### config.mk
export PLATFORM = asap7
export DESIGN_NAME = serial_subtractor
export DESIGN_NICKNAME = d
export VERILOG_FILES = /design/src/rtl/serial_subtractor.sv
export SDC_FILE = /design/constraint.sdc
export NUM_CORES = 1
export LEC_CHECK = 0
export BUFFER_PORTS_ARGS = -buffer_cell BUFx2_ASAP7_75t_R
export CAP_MARGIN = 20
export CORE_ASPECT_RATIO = 1.75
export CORE_MARGIN = 0.5
export CORE_UTILIZATION = 61
export CORNER = TC
export CTS_BUF_LIST = BUFx8_ASAP7_75t_R
export CTS_CLUSTER_SIZE = 25
export DETAILED_ROUTE_END_ITERATION = 16
export PLACE_DENSITY = 0.85
export SYNTH_ARGS = -nofsm -noshare
export SYNTH_HDL_FRONTEND = slang
export SYNTH_SLANG_ARGS = --single-unit
### constraint.sdc
# times in ps, capacitances in fF
create_clock -name clk -period 390 [get_ports clk]
set_input_delay 97.5 -clock clk [delete_from_list [all_inputs] [get_ports clk]]
set_output_delay 97.5 -clock clk [all_outputs]
set_load 1 [all_outputs]
### src/rtl/serial_subtractor.sv
// ============================================================================
// serial_subtractor : bit-serial A - B - Bin, one bit per clock, start/busy/done
// Option macro: SERIAL_SUB_SAT_EN (clamp Diff to 0 on unsigned underflow)
// Revision: 1.0
// ============================================================================
`default_nettype none

module serial_subtractor #(
  parameter int WIDTH = 8
) (
  input  logic             clk,
  input  logic             rst,
  input  logic             start,
  input  logic [WIDTH-1:0] A,
  input  logic [WIDTH-1:0] B,
  input  logic             Bin,
  output logic             busy,
  output logic             done,
  output logic [WIDTH-1:0] Diff,
  output logic             Bout,
  output logic             Ovf
);

  localparam int CW = (WIDTH > 1) ? $clog2(WIDTH) : 1;
  localparam logic [CW-1:0] C_LAST = CW'(WIDTH - 1);

  typedef enum logic [1:0] {
    IDLE  = 2'd0,
    SHIFT = 2'd1,
    DONE  = 2'd2
  } state_t;

  state_t           r_state;
  logic [WIDTH-1:0] r_a_sr;
  logic [WIDTH-1:0] r_b_sr;
  logic [WIDTH-1:0] r_res_sr;
  logic             r_br;
  logic             r_a_msb;
  logic             r_b_msb;
  logic [CW-1:0]    r_cnt;

  logic             w_a;
  logic             w_b;
  logic             w_d;
  logic             w_br_next;
  logic [WIDTH-1:0] w_diff_full;

  // Full-subtractor cell on the current LSBs
  assign w_a         = r_a_sr[0];
  assign w_b         = r_b_sr[0];
  assign w_d         = w_a ^ w_b ^ r_br;
  assign w_br_next   = (~w_a & w_b) | (~(w_a ^ w_b) & r_br);
  assign w_diff_full = {w_d, r_res_sr[WIDTH-1:1]};

  always_ff @(posedge clk or posedge rst) begin
    if (rst) begin
      r_state  <= IDLE;
      r_a_sr   <= '0;
      r_b_sr   <= '0;
      r_res_sr <= '0;
      r_br     <= 1'b0;
      r_a_msb  <= 1'b0;
      r_b_msb  <= 1'b0;
      r_cnt    <= '0;
      busy     <= 1'b0;
      done     <= 1'b0;
      Diff     <= '0;
      Bout     <= 1'b0;
      Ovf      <= 1'b0;
    end else begin
      done <= 1'b0;
      case (r_state)
        IDLE: begin
          if (start) begin
            r_a_sr  <= A;
            r_b_sr  <= B;
            r_br    <= Bin;
            r_a_msb <= A[WIDTH-1];
            r_b_msb <= B[WIDTH-1];
            r_cnt   <= '0;
            busy    <= 1'b1;
            r_state <= SHIFT;
          end
        end
        SHIFT: begin
          r_a_sr   <= r_a_sr >> 1;
          r_b_sr   <= r_b_sr >> 1;
          r_res_sr <= w_diff_full;
          r_br     <= w_br_next;
          r_cnt    <= r_cnt + CW'(1);
          if (r_cnt == C_LAST) begin
            // Results are taken from the final bit's combinational values
`ifdef SERIAL_SUB_SAT_EN
            Diff <= w_br_next ? '0 : w_diff_full;
`else
            Diff <= w_diff_full;
`endif
            Bout    <= w_br_next;
            Ovf     <= (r_a_msb ^ r_b_msb) & (w_d ^ r_a_msb);
            busy    <= 1'b0;
            done    <= 1'b1;
            r_state <= DONE;
          end
        end
        DONE: begin
          r_state <= IDLE;
        end
        default: begin
          busy    <= 1'b0;
          r_state <= IDLE;
        end
      endcase
    end
  end

endmodule

`default_nettype wire

### asap7_excerpts/config.mk
# Some lines of asap7/config.mk
# A value set with ?= is a default, which the design's own settings replace.
export DONT_USE_CELLS          = *x1p*_ASAP7* *xp*_ASAP7*
export DONT_USE_CELLS          += SDF* ICG*
export IO_PLACER_H             ?= M4
export IO_PLACER_V             ?= M5
export MIN_ROUTING_LAYER       ?= M2
export MIN_CLK_ROUTING_LAYER   ?= M4
export MAX_ROUTING_LAYER       ?= M7
### asap7_excerpts/tech.lef
# Some lines of asap7/lef/asap7_tech_1x_201209.lef
LAYER M2
  TYPE ROUTING ;
  DIRECTION HORIZONTAL ;
  WIDTH 0.018 ;
  PITCH 0.045 0.036 ;
END M2
LAYER M3
  TYPE ROUTING ;
  DIRECTION VERTICAL ;
  PITCH 0.036 ;
  WIDTH 0.018 ;
END M3
LAYER M4
  TYPE ROUTING ;
  DIRECTION HORIZONTAL ;
  PITCH 0.048 ;
  WIDTH 0.024 ;
END M4
LAYER M5
  TYPE ROUTING ;
  DIRECTION VERTICAL ;
  PITCH 0.048 ;
  WIDTH 0.024 ;
END M5
LAYER M6
  TYPE ROUTING ;
  DIRECTION HORIZONTAL ;
  PITCH 0.064 ;
  WIDTH 0.032 ;
END M6
LAYER M7
  TYPE ROUTING ;
  DIRECTION VERTICAL ;
  PITCH 0.064 ;
  WIDTH 0.032 ;
  TYPE ROUTING ;
  DIRECTION VERTICAL ;
END M7
# Some lines of asap7/lef/asap7sc7p5t_28_R_1x_220121a.lef
SITE asap7sc7p5t
  CLASS CORE ;
  SIZE 0.054 BY 0.270 ;
END asap7sc7p5t
### asap7_excerpts/setRC.tcl
# Some lines of asap7/setRC.tcl
# Resistance in kohm and capacitance in fF, per um of wire. Final timing uses extracted values instead.
set_layer_rc -layer M2 -resistance 4.62311E-02 -capacitance 1.84542E-01
set_layer_rc -layer M3 -resistance 3.63251E-02 -capacitance 1.53955E-01
set_layer_rc -layer M4 -resistance 2.03083E-02 -capacitance 1.89434E-01
set_layer_rc -layer M5 -resistance 1.93005E-02 -capacitance 1.71593E-01
set_layer_rc -layer M6 -resistance 1.18619E-02 -capacitance 1.76146E-01
set_layer_rc -layer M7 -resistance 1.25311E-02 -capacitance 1.47030E-01
set_wire_rc -signal -resistance 3.23151E-02 -capacitance 1.73323E-01
set_wire_rc -clock -resistance 5.13971E-02 -capacitance 1.44549E-01
### asap7_excerpts/cells.lib
/* Parts of the Liberty data used for synthesis and timing (excerpt, values as in the source). It
   holds, for a selection of cell families, the type with the most instances after synthesis of the
   first run. Some cells of the worst setup path after layout of the first run are included. Delay
   tables are given for some arcs of that path, cut to the rows and columns near its slews and
   loads. Where several tables fit an arc's edges, the slowest sets its delay; tables that set no
   delay on this path are left out. Units and nominal conditions, the same in each file, are given
   once. Everything else is left out. */
/* asap7/lib/NLDM/asap7sc7p5t_AO_RVT_TT_nldm_211120.lib.gz */
library (asap7sc7p5t_AO_RVT_TT_nldm_211120) {
  delay_model : table_lookup;
  capacitive_load_unit (1,ff);
  leakage_power_unit : "1pW";
  time_unit : "1ps";
  voltage_unit : "1V";
  nom_temperature : 25;
  nom_voltage : 0.7;
  operating_conditions (PVT_0P7V_25C) {
    process : 1;
    temperature : 25;
    voltage : 0.7;
  }
  cell (AOI21x1_ASAP7_75t_R) {
    area : 0.11664;
    leakage_power () {
      value : 126.959;
    }
    pin (Y) {
      direction : output;
      function : "(!A1 * !B) + (!A2 * !B)";
      max_capacitance : 23.04;
    }
    pin (A1) {
      direction : input;
      capacitance : 1.11252;
    }
    pin (A2) {
      direction : input;
      capacitance : 0.963289;
    }
    pin (B) {
      direction : input;
      capacitance : 1.13437;
    }
  }
}
/* asap7/lib/NLDM/asap7sc7p5t_INVBUF_RVT_TT_nldm_220122.lib.gz */
library (asap7sc7p5t_INVBUF_RVT_TT_nldm_211120) {
  lu_table_template (delay_template_7x7_x1) {
    variable_1 : input_net_transition;
    variable_2 : total_output_net_capacitance;
  }
  cell (INVx1_ASAP7_75t_R) {
    area : 0.04374;
    leakage_power () {
      value : 51.1588;
    }
    pin (Y) {
      direction : output;
      function : "!A";
      max_capacitance : 46.08;
      timing () {
        related_pin : "A";
        timing_sense : negative_unate;
        timing_type : combinational;
        cell_rise (delay_template_7x7_x1) {
          index_1 ("20, 40, 80");
          index_2 ("1.44, 2.88");
          values ( \
            "15.2686, 21.1646", \
            "20.6986, 28.2361", \
            "28.1233, 38.7407" \
          );
        }
      }
    }
    pin (A) {
      direction : input;
      capacitance : 0.619928;
    }
  }
}
/* asap7/lib/NLDM/asap7sc7p5t_OA_RVT_TT_nldm_211120.lib.gz */
library (asap7sc7p5t_OA_RVT_TT_nldm_211120) {
  lu_table_template (delay_template_7x7_x1) {
    variable_1 : input_net_transition;
    variable_2 : total_output_net_capacitance;
  }
  cell (OA211x2_ASAP7_75t_R) {
    area : 0.11664;
    leakage_power () {
      value : 158.446;
    }
    pin (Y) {
      direction : output;
      function : "(A1 * B * C) + (A2 * B * C)";
      max_capacitance : 92.16;
      timing () {
        related_pin : "B";
        timing_sense : positive_unate;
        timing_type : combinational;
        when : "(A1 * A2 * C)";
        cell_fall (delay_template_7x7_x1) {
          index_1 ("5, 10, 20");
          index_2 ("1.44, 2.88, 5.76");
          values ( \
            "35.09, 39.0991, 45.5272", \
            "36.8354, 40.8781, 47.2683", \
            "40.1358, 44.159, 50.5925" \
          );
        }
      }
    }
    pin (A1) {
      direction : input;
      capacitance : 0.488092;
    }
    pin (A2) {
      direction : input;
      capacitance : 0.516908;
    }
    pin (B) {
      direction : input;
      capacitance : 0.393812;
    }
    pin (C) {
      direction : input;
      capacitance : 0.404454;
    }
  }
}
/* asap7/lib/NLDM/asap7sc7p5t_SEQ_RVT_TT_nldm_220123.lib */
library (asap7sc7p5t_SEQ_RVT_TT_nldm_220123) {
  lu_table_template (delay_template_7x7) {
    variable_1 : input_net_transition;
    variable_2 : total_output_net_capacitance;
  }
  cell (DFFASRHQNx1_ASAP7_75t_R) {
    area : 0.37908;
    leakage_power () {
      value : 288.555;
    }
    pin (QN) {
      direction : output;
      function : "IQN";
      max_capacitance : 46.08;
      timing () {
        related_pin : "CLK";
        timing_sense : non_unate;
        timing_type : rising_edge;
        cell_fall (delay_template_7x7) {
          index_1 ("10, 20");
          index_2 ("1.44, 2.88");
          values ( \
            "59.8579, 68.9454", \
            "63.2169, 72.3062" \
          );
        }
      }
    }
    pin (CLK) {
      direction : input;
      capacitance : 0.462899;
    }
    pin (D) {
      direction : input;
      capacitance : 0.561679;
    }
    pin (RESETN) {
      direction : input;
      capacitance : 0.73979;
    }
    pin (SETN) {
      direction : input;
      capacitance : 1.07945;
    }
    ff (IQN,IQNN) {
      clear : "!SETN";
      clocked_on : "CLK";
      next_state : "!D";
      preset : "!RESETN";
    }
  }
}
/* asap7/lib/NLDM/asap7sc7p5t_SIMPLE_RVT_TT_nldm_211120.lib.gz */
library (asap7sc7p5t_SIMPLE_RVT_TT_nldm_211120) {
  lu_table_template (delay_template_7x7_x1) {
    variable_1 : input_net_transition;
    variable_2 : total_output_net_capacitance;
  }
  cell (FAx1_ASAP7_75t_R) {
    area : 0.20412;
    pin (CON) {
      direction : output;
      function : "(!A * !B) + (!A * !CI) + (!B * !CI)";
      max_capacitance : 46.08;
    }
    pin (SN) {
      direction : output;
      function : "(A * B * !CI) + (A * !B * CI) + (!A * B * CI) + (!A * !B * !CI)";
      max_capacitance : 46.08;
      timing () {
        related_pin : "B";
        timing_sense : non_unate;
        timing_type : combinational;
        cell_fall (delay_template_7x7_x1) {
          index_1 ("10, 20, 40");
          index_2 ("1.44, 2.88, 5.76");
          values ( \
            "51.9429, 78.9884, 132.571", \
            "55.1038, 82.0591, 135.794", \
            "61.1132, 88.0844, 141.621" \
          );
        }
      }
    }
    pin (A) {
      direction : input;
      capacitance : 1.82696;
    }
    pin (B) {
      direction : input;
      capacitance : 1.99671;
    }
    pin (CI) {
      direction : input;
      capacitance : 1.49446;
    }
  }
}
# The excerpt's cells in the synthesized netlist of the first run

Cells by type:

| cell type                     | count | area (µm²) |
|---|---|---|
| DFFASRHQNx1                   | 43    | 16.300 |
| INVx1                         | 36    | 1.575 |
| AOI21x1                       | 22    | 2.566 |
| OA211x2                       | 16    | 1.866 |
| FAx1                          | 1     | 0.204 |
| types not in the excerpt (19) | 83    | 7.859 |
| total                         | 201   | 30.370 |

# Slew, load and delay along the final worst setup path of the first run

Loads are pin plus wire capacitance. Wire resistance can move a delay away from a plain table lookup.

Path type: reg2reg
Clock arrival at the launching flip-flop: 47.4 ps

Arc by arc:

| cell type   | arc       | edges        | wire delay to the input (ps) | input transition (ps) | fanout | load capacitance (fF) | cell delay (ps) |
|---|---|---|---|---|---|---|---|
| DFFASRHQNx1 | CLK -> QN | rise -> fall | 0.0                          | 16.0                  | 2      | 1.87                  | 64.5 |
| INVx1       | A -> Y    | fall -> rise | 0.1                          | 31.5                  | 1      | 2.09                  | 21.4 |
| FAx1        | B -> SN   | rise -> fall | 0.1                          | 26.3                  | 4      | 3.15                  | 88.5 |
| OR3x1       | C -> Y    | fall -> fall | 0.1                          | 95.3                  | 1      | 0.46                  | 40.3 |
| OA211x2     | B -> Y    | fall -> fall | 0.0                          | 11.5                  | 1      | 1.17                  | 36.6 |
| AOI21x1     | B -> Y    | fall -> rise | 0.1                          | 14.4                  | 1      | 0.64                  | 12.8 |

Arrival: 311.9 ps
Data required time: 420.9 ps
Slack: 109.0 ps

==> results of run 1 <==
where the power goes:
group          switching, mW  internal [mW]  total [mW]
Sequential            0.0511          0.224       0.275
Combinational          0.148          0.155       0.303
Clock                 0.0427         0.0457      0.0884
registers in the layout, indices dropped and copies added (netlist names), 2 cells and up:
signal / flops
r_cnt: 3
r_state: 2
Diff: 8
r_res_sr: 7
r_a_sr: 8
r_b_sr: 8
cell families (layout without fill, tap and decap cells):
family	count (synthesis)	in the layout	synth area share
buffers and inverters	49	80	0.0936
DFF	43	43	0.537
AOI/OAI and AO/OA	64	64	0.237
adders and majority gates	1	1	0.00672
other	1	43	0.00144
and+or+nand+nor	43	43	0.125
worst paths after layout:
check	from	to	slack, ps	cells after the start
max reg2reg	r_b_sr[0]	Ovf	109	5
max in group asynchronous	rst	r_cnt[2]	268	3
min	r_b_sr[2]	r_b_sr[2]	56	1
min reg2reg	r_b_sr[2]	r_b_sr[2]	56	1
min in group asynchronous	rst	r_b_msb	88	3
max	r_b_sr[0]	Ovf	109	5
through the flow:
| stage | hold slack (ps) | instance area, µm² |
|---|---|---|
| 6_report | 56.4 | 36.7 |
| 5_1_grt | 58.5 | 36.7 |
| 4_1_cts | 57.1 | 36.7 |
| 3_5_place_dp | 57.5 | 35.6 |
| 3_3_place_gp | 57.2 | 35.6 |
| 2_1_floorplan | 55.1 | 32.2 |
routing by layer:
layer / part of all wire / track usage
M7: 0 / 0
M6: 0 / 0
M2: 0.30 / 0.179
M4: 0.078 / 0.0215
M5: 0.025 / 0.0294
M3: 0.59 / 0.218
final cells by class:
type / count / share of cell area
Clock inverter: 3 / 0.00477
Tap cell: 68 / 0.0540
Tie cell: 43 / 0.0513
Inverter: 37 / 0.0461
Clock buffer: 5 / 0.0238
Multi-Input combinational cell: 108 / 0.305
Sequential cell: 43 / 0.444
Timing Repair Buffer: 35 / 0.0711
cell usage after synthesis (all sizes together):
cell type	count	area (µm²)
OR2	1	0.0875
OA211	16	1.87
AO22	1	0.131
AO32	3	0.350
AOI21	22	2.57
AND3	6	0.525
AND2	2	0.175
DFFASRHQN	43	16.3
OR4	1	0.102
TIEHI	1	0.0437
INV	37	1.69
OAI21	4	0.467
OA21	16	1.63
BUF	12	1.15
NOR2	1	0.0875
OR3	17	1.50
AO21	2	0.175
FA	1	0.204
NAND2	15	1.31
==> results.cfg, run 1 <==
[setup_path]
worst_ep_arrival_time_ps = 312
startpoint_type = flop
required_ps = 421
crit_path_top_delay_cell = FAx1
path_class = reg2reg
cp_max_fo = 4
max_stage_delay_ps = 89
end_kind = flop
critical-path-top-delay-family = adder cells
path_cells = INVx1, FAx1, OR3x1, OA211x2, AOI21x1
crit_buf_inv = 1

[routing]
vias = 2030
drt-m2-wl_um = 142
drt-initial-drc-count = 61
wl_m4_um = 37
wl_m3_um = 280
drc = 0
drt_wl_total_um = 472
wl_per_cell_um = 1.38
first_pass_iters = 3
viasPerCell = 5.94
ant_nets = 0

[clocking]
numClockSinks = 43
clock_tree.buffer_depth = 2
postCtsSetupBuffers = 0
clock-root-buffer = BUFx8
ctsResizeCount = 0
worstSkewPairLatency_ps = 48
ctsHoldBuffers = 0
numCtsBuffers = 5
cts_tree = done
htree_levels = 2
path_clk_slew_ps = 17

[timing]
hold_viol = 0
layout_setup_ws_ps = 109
tightest_slew_ps = 133
setup_viol = 0
post-route-period-util = 0.721
fin_crit_ps = 281
relSlewSlack = 0.585
rsz0062_at_grt = false
setup_tns_ps = 0
slew_viol_final = 0
fmax_mhz = 3560
fin_worst_skew_ps = 2.80

[global_routing]
grt_max_degree = 44
grt-ovfl-total = 0
grt_pass1_wl_um = 801
grtUsageTotal = 0.0929
grt_pass1_vias = 1927

[power]
total_power_uw = 666
power_density_mw_per_mm2 = 18100
max-vdd-ir-drop_uv = 7120
total_leakage_power_nw = 21.8

[die]
num_rows = 34
core-area_um2 = 48.6
die_w_um = 6.33
start_util = 0.625
io_pins = 32
die_h_um = 10.3
die-area_um2 = 65.4

[synthesis]
yosysSeqAreaShare = 0.537
syn_inst = 201
synth_warnings = 1
synth.avg_cell_area_um2 = 0.151
synth_area_um2 = 30.4
ys_ff_latch = 43
synth_cell_types = 24

[outcome]
status = finished, final reports clean

[placement]
gp_congestion = 0.514
dp_cells = 334
preCtsSetupSlack_ps = 105
hpwlAfterDp_um = 342
port_buffers = 31

[layout]
drive_above_1_share = 0.292
num_antenna_cells = 0
layout_common_cells = DFFASRHQNx1 (43), TIEHIx1 (43), INVx1 (36), BUFx2 (31), AOI21x1 (22)
final_nets = 294
fin_util = 0.755
fill_cells = 275
final_cells = 342
multi_input_area_um2 = 11.2
areaGrowthSynthToFinish_pct = 20.8
regArea_um2 = 16.3

[worst_hold_path]
hp-class = reg2reg

[flow_run]
max_cap_violations = 0
Power figures use the tool's default switching activity.
==> run 2: changes to the inputs <==
- ABC_AREA: unset -> 1
- CORE_UTILIZATION: 61 -> 54
- PLACE_DENSITY: 0.85 -> 0.79
- clock period: 390 -> 230 ps (I/O delays scaled with it)
==> run 2 against run 1 <==
Effect of this change:
- first-iteration DRC count shrank 56%
- combinational power up 110%
- via count is 0.49% lower
- total power increased by 82%
- utilization decreased by 8.5 points
- synthesized area grew 9.0%
- synthesized cell count is 9.5% higher
- sequential power up 61%
- maximum frequency increased by 22%
- global-route usage fell by 0.47 points
- design area up 9.3%
- critical path type unchanged
- critical endpoint unchanged
- largest cell class unchanged
- highest routed layer unchanged
==> results.cfg, run 2 <==
[synthesis]
synthArstFlopShare = 1.00
synth_area_um2 = 33.1
synth.avg_cell_area_um2 = 0.151
synth_common_cells = DFFASRHQNx1 (43), NOR2x1 (36), OAI21x1 (29), INVx1 (24), NAND2x1 (20)
syn_inst = 220
yosysTopAreaCell = DFFASRHQNx1
ys_ff_latch = 43
synth_warnings = 1
synth_ff_type = DFFASRHQNx1
synth_top_area_frac = 0.492
synth_area_leaders = DFFASRHQNx1 (49%), OAI21x1 (10%), NOR2x1 (9.5%)
synth_cell_types = 23
synth.most_common_cell = DFFASRHQNx1
yosysSeqAreaShare = 0.492

[timing]
fin_worst_skew_ps = 2.13
fin_crit_ps = 229
post-route-period-util = 0.998
tightest_slew_ps = 76.7
holdWs_ps = 32.5
fmax_mhz = 4360
rsz0062_at_grt = true
slew_viol_final = 0
relSlewSlack = 0.760
hold_viol = 0
setup_viol = 0

[layout]
reg.largest.list = Diff: 8 flops, r_a_sr: 8 flops, r_b_sr: 8 flops
drive_above_1_share = 0.241
layout_common_cells = DFFASRHQNx1 (43), TIEHIx1 (43), NOR2x1 (36), BUFx2 (31), OAI21x1 (29)
num_antenna_cells = 0
regArea_um2 = 16.3
areaGrowthSynthToFinish_pct = 21.2
final_nets = 321
final_cells = 375
fill_cells = 354
multi_input_area_um2 = 14.0

[routing]
wl_per_cell_um = 1.29
drt_wl_total_um = 482
ant_nets = 0
viasPerCell = 5.39
first_pass_iters = 4
drt-initial-drc-count = 27
vias = 2020
drc = 0

[outcome]
status = finished, final reports clean

[power]
p_switching_uw = 509
combPwrFrac = 0.518
max-vdd-ir-drop_uv = 15300
clkPwrFrac = 0.117
power_density_mw_per_mm2 = 30200
switching_share = 0.419
p_int_uw = 704
total_power_mw = 1.21
total_leakage_power_nw = 24.5
seqPwrFrac = 0.364

[worst_hold_path]
hp-class = in2reg
min_from = B[6]

[clocking]
clock-root-buffer = BUFx8
worstSkewPairLatency_ps = 48
numCtsBuffers = 5
ctsHoldBuffers = 0
numClockSinks = 43
cts_tree = done
path_clk_slew_ps = 16
htree_levels = 2
clock_tree.buffer_depth = 2

[die]
die_h_um = 11.4
io_pins = 32
core-area_um2 = 59.8
die-area_um2 = 78.6
start_util = 0.553
die_w_um = 6.92
num_rows = 38

[setup_path]
max_stage_delay_ps = 70
path_cells = FAx1, BUFx3, NOR3x1, NOR2x1, OAI21x1
worst_ep_arrival_time_ps = 257
required_ps = 258
end_kind = flop
crit_path_top_delay_cell = DFFASRHQNx1
cp_max_fo = 3
crit_path_start = r_a_sr[0]
worst_r2r_startpoint = r_a_sr[0]
startpoint_type = flop
path_class = reg2reg

[placement]
port_buffers = 31
gp_congestion = 0.500
hpwlAfterDp_um = 365
dp_cells = 368

[global_routing]
grtUsageTotal = 0.0883
use_m2 = 0.159
grt_use_m3 = 0.210
grt_pass1_vias = 2072
grt_max_degree = 44
top_usage_layer = M3
m4_usage = 0.0262
grt-ovfl-total = 0
grt_pass1_wl_um = 869

[flow_run]
max_cap_violations = 0
[run 2: cell types whose count changed in the layout (fill, tap and decap cells not counted), sizes merged, moves of 9 or more]
cell	change
OA211	-16
INV	-11
OR3	-17
NOR2	+35
OAI21	+25
OA21	-15
AND2	+13
AO21	+9
[run 2: power groups by stage]
stage                     Clock, mW  Sequential [mW]  Combinational [mW]
final                         0.142            0.442               0.629
after global routing          0.150            0.449               0.666
after CTS                     0.144            0.443               0.631
after detailed placement          0            0.448               0.616
after global placement            0            0.446               0.606
after floorplan                   0            0.442               0.540
[run 2: worst paths after layout]
check	slack, ps	cells past startpoint	end
min in group asynchronous	36	3	Diff[3]
max in group asynchronous	166	3	r_b_sr[7]
worst min-delay path	33	3	r_b_sr[6]
worst max-delay path	0.6	5	Ovf
worst max register to register	0.6	5	Ovf
worst min register to register	56	1	Diff[0]
[run 2: layout make-up]
class,instances,share of cell area
clock buffers,5,0.0218
well taps,76,0.0552
flip-flops and latches,43,0.406
repair buffers,42,0.0861
multi-input cells,137,0.349
inverters,28,0.0338
tie cells,43,0.0469
clock inverters,1,0.00109
[run 2: worst max-delay path, delay by kind of cell, from the launching register on]
family	cells	cell delay, ps
AOI/OAI and AO/OA	1	13
adders and majority gates	1	64
buffers and inverters	1	29
DFF	1	70
and+or+nand+nor	2	32
[run 2: routing by layer]
metal / share of wire / wire [µm]
M6: 0 / 0
M5: 0.027 / 13
M3: 0.60 / 289
M2: 0.32 / 153
M4: 0.052 / 25
M7: 0 / 0
[run 2: cell families (layout without fill, tap and decap cells)]
group	Yosys count	count (layout)	synth area share
AND/OR/NAND/NOR	77	77	0.216
AO/OA/AOI/OAI	58	58	0.196
flip-flops	43	43	0.492
buffers and inverters	39	76	0.0837
adder cells (fa/ha/maj)	1	1	0.00616
other	1	43	0.00132
XOR/XNOR	1	1	0.00484
[run 2: timing repair]
item                                    CTS  global route
endpoints found under the setup margin    2             1
gates resized for setup                   1             1
pin swaps                                 1             0
cloned                                    0             0
setup buffers                             1             0
[run 2: stage by stage]
step	setup slack, ps	TNS (ps)	area (µm²)	utilization
after floorplan	-6.56	-6.56	34.9	-
after global placement	-29.4	-53.7	39.1	0.653
after detailed placement	-46.0	-85.9	39.1	0.653
after CTS	1.88	0	40.1	0.670
after global routing	-6.60	-6.60	40.1	0.671
final	0.568	0	40.1	0.671
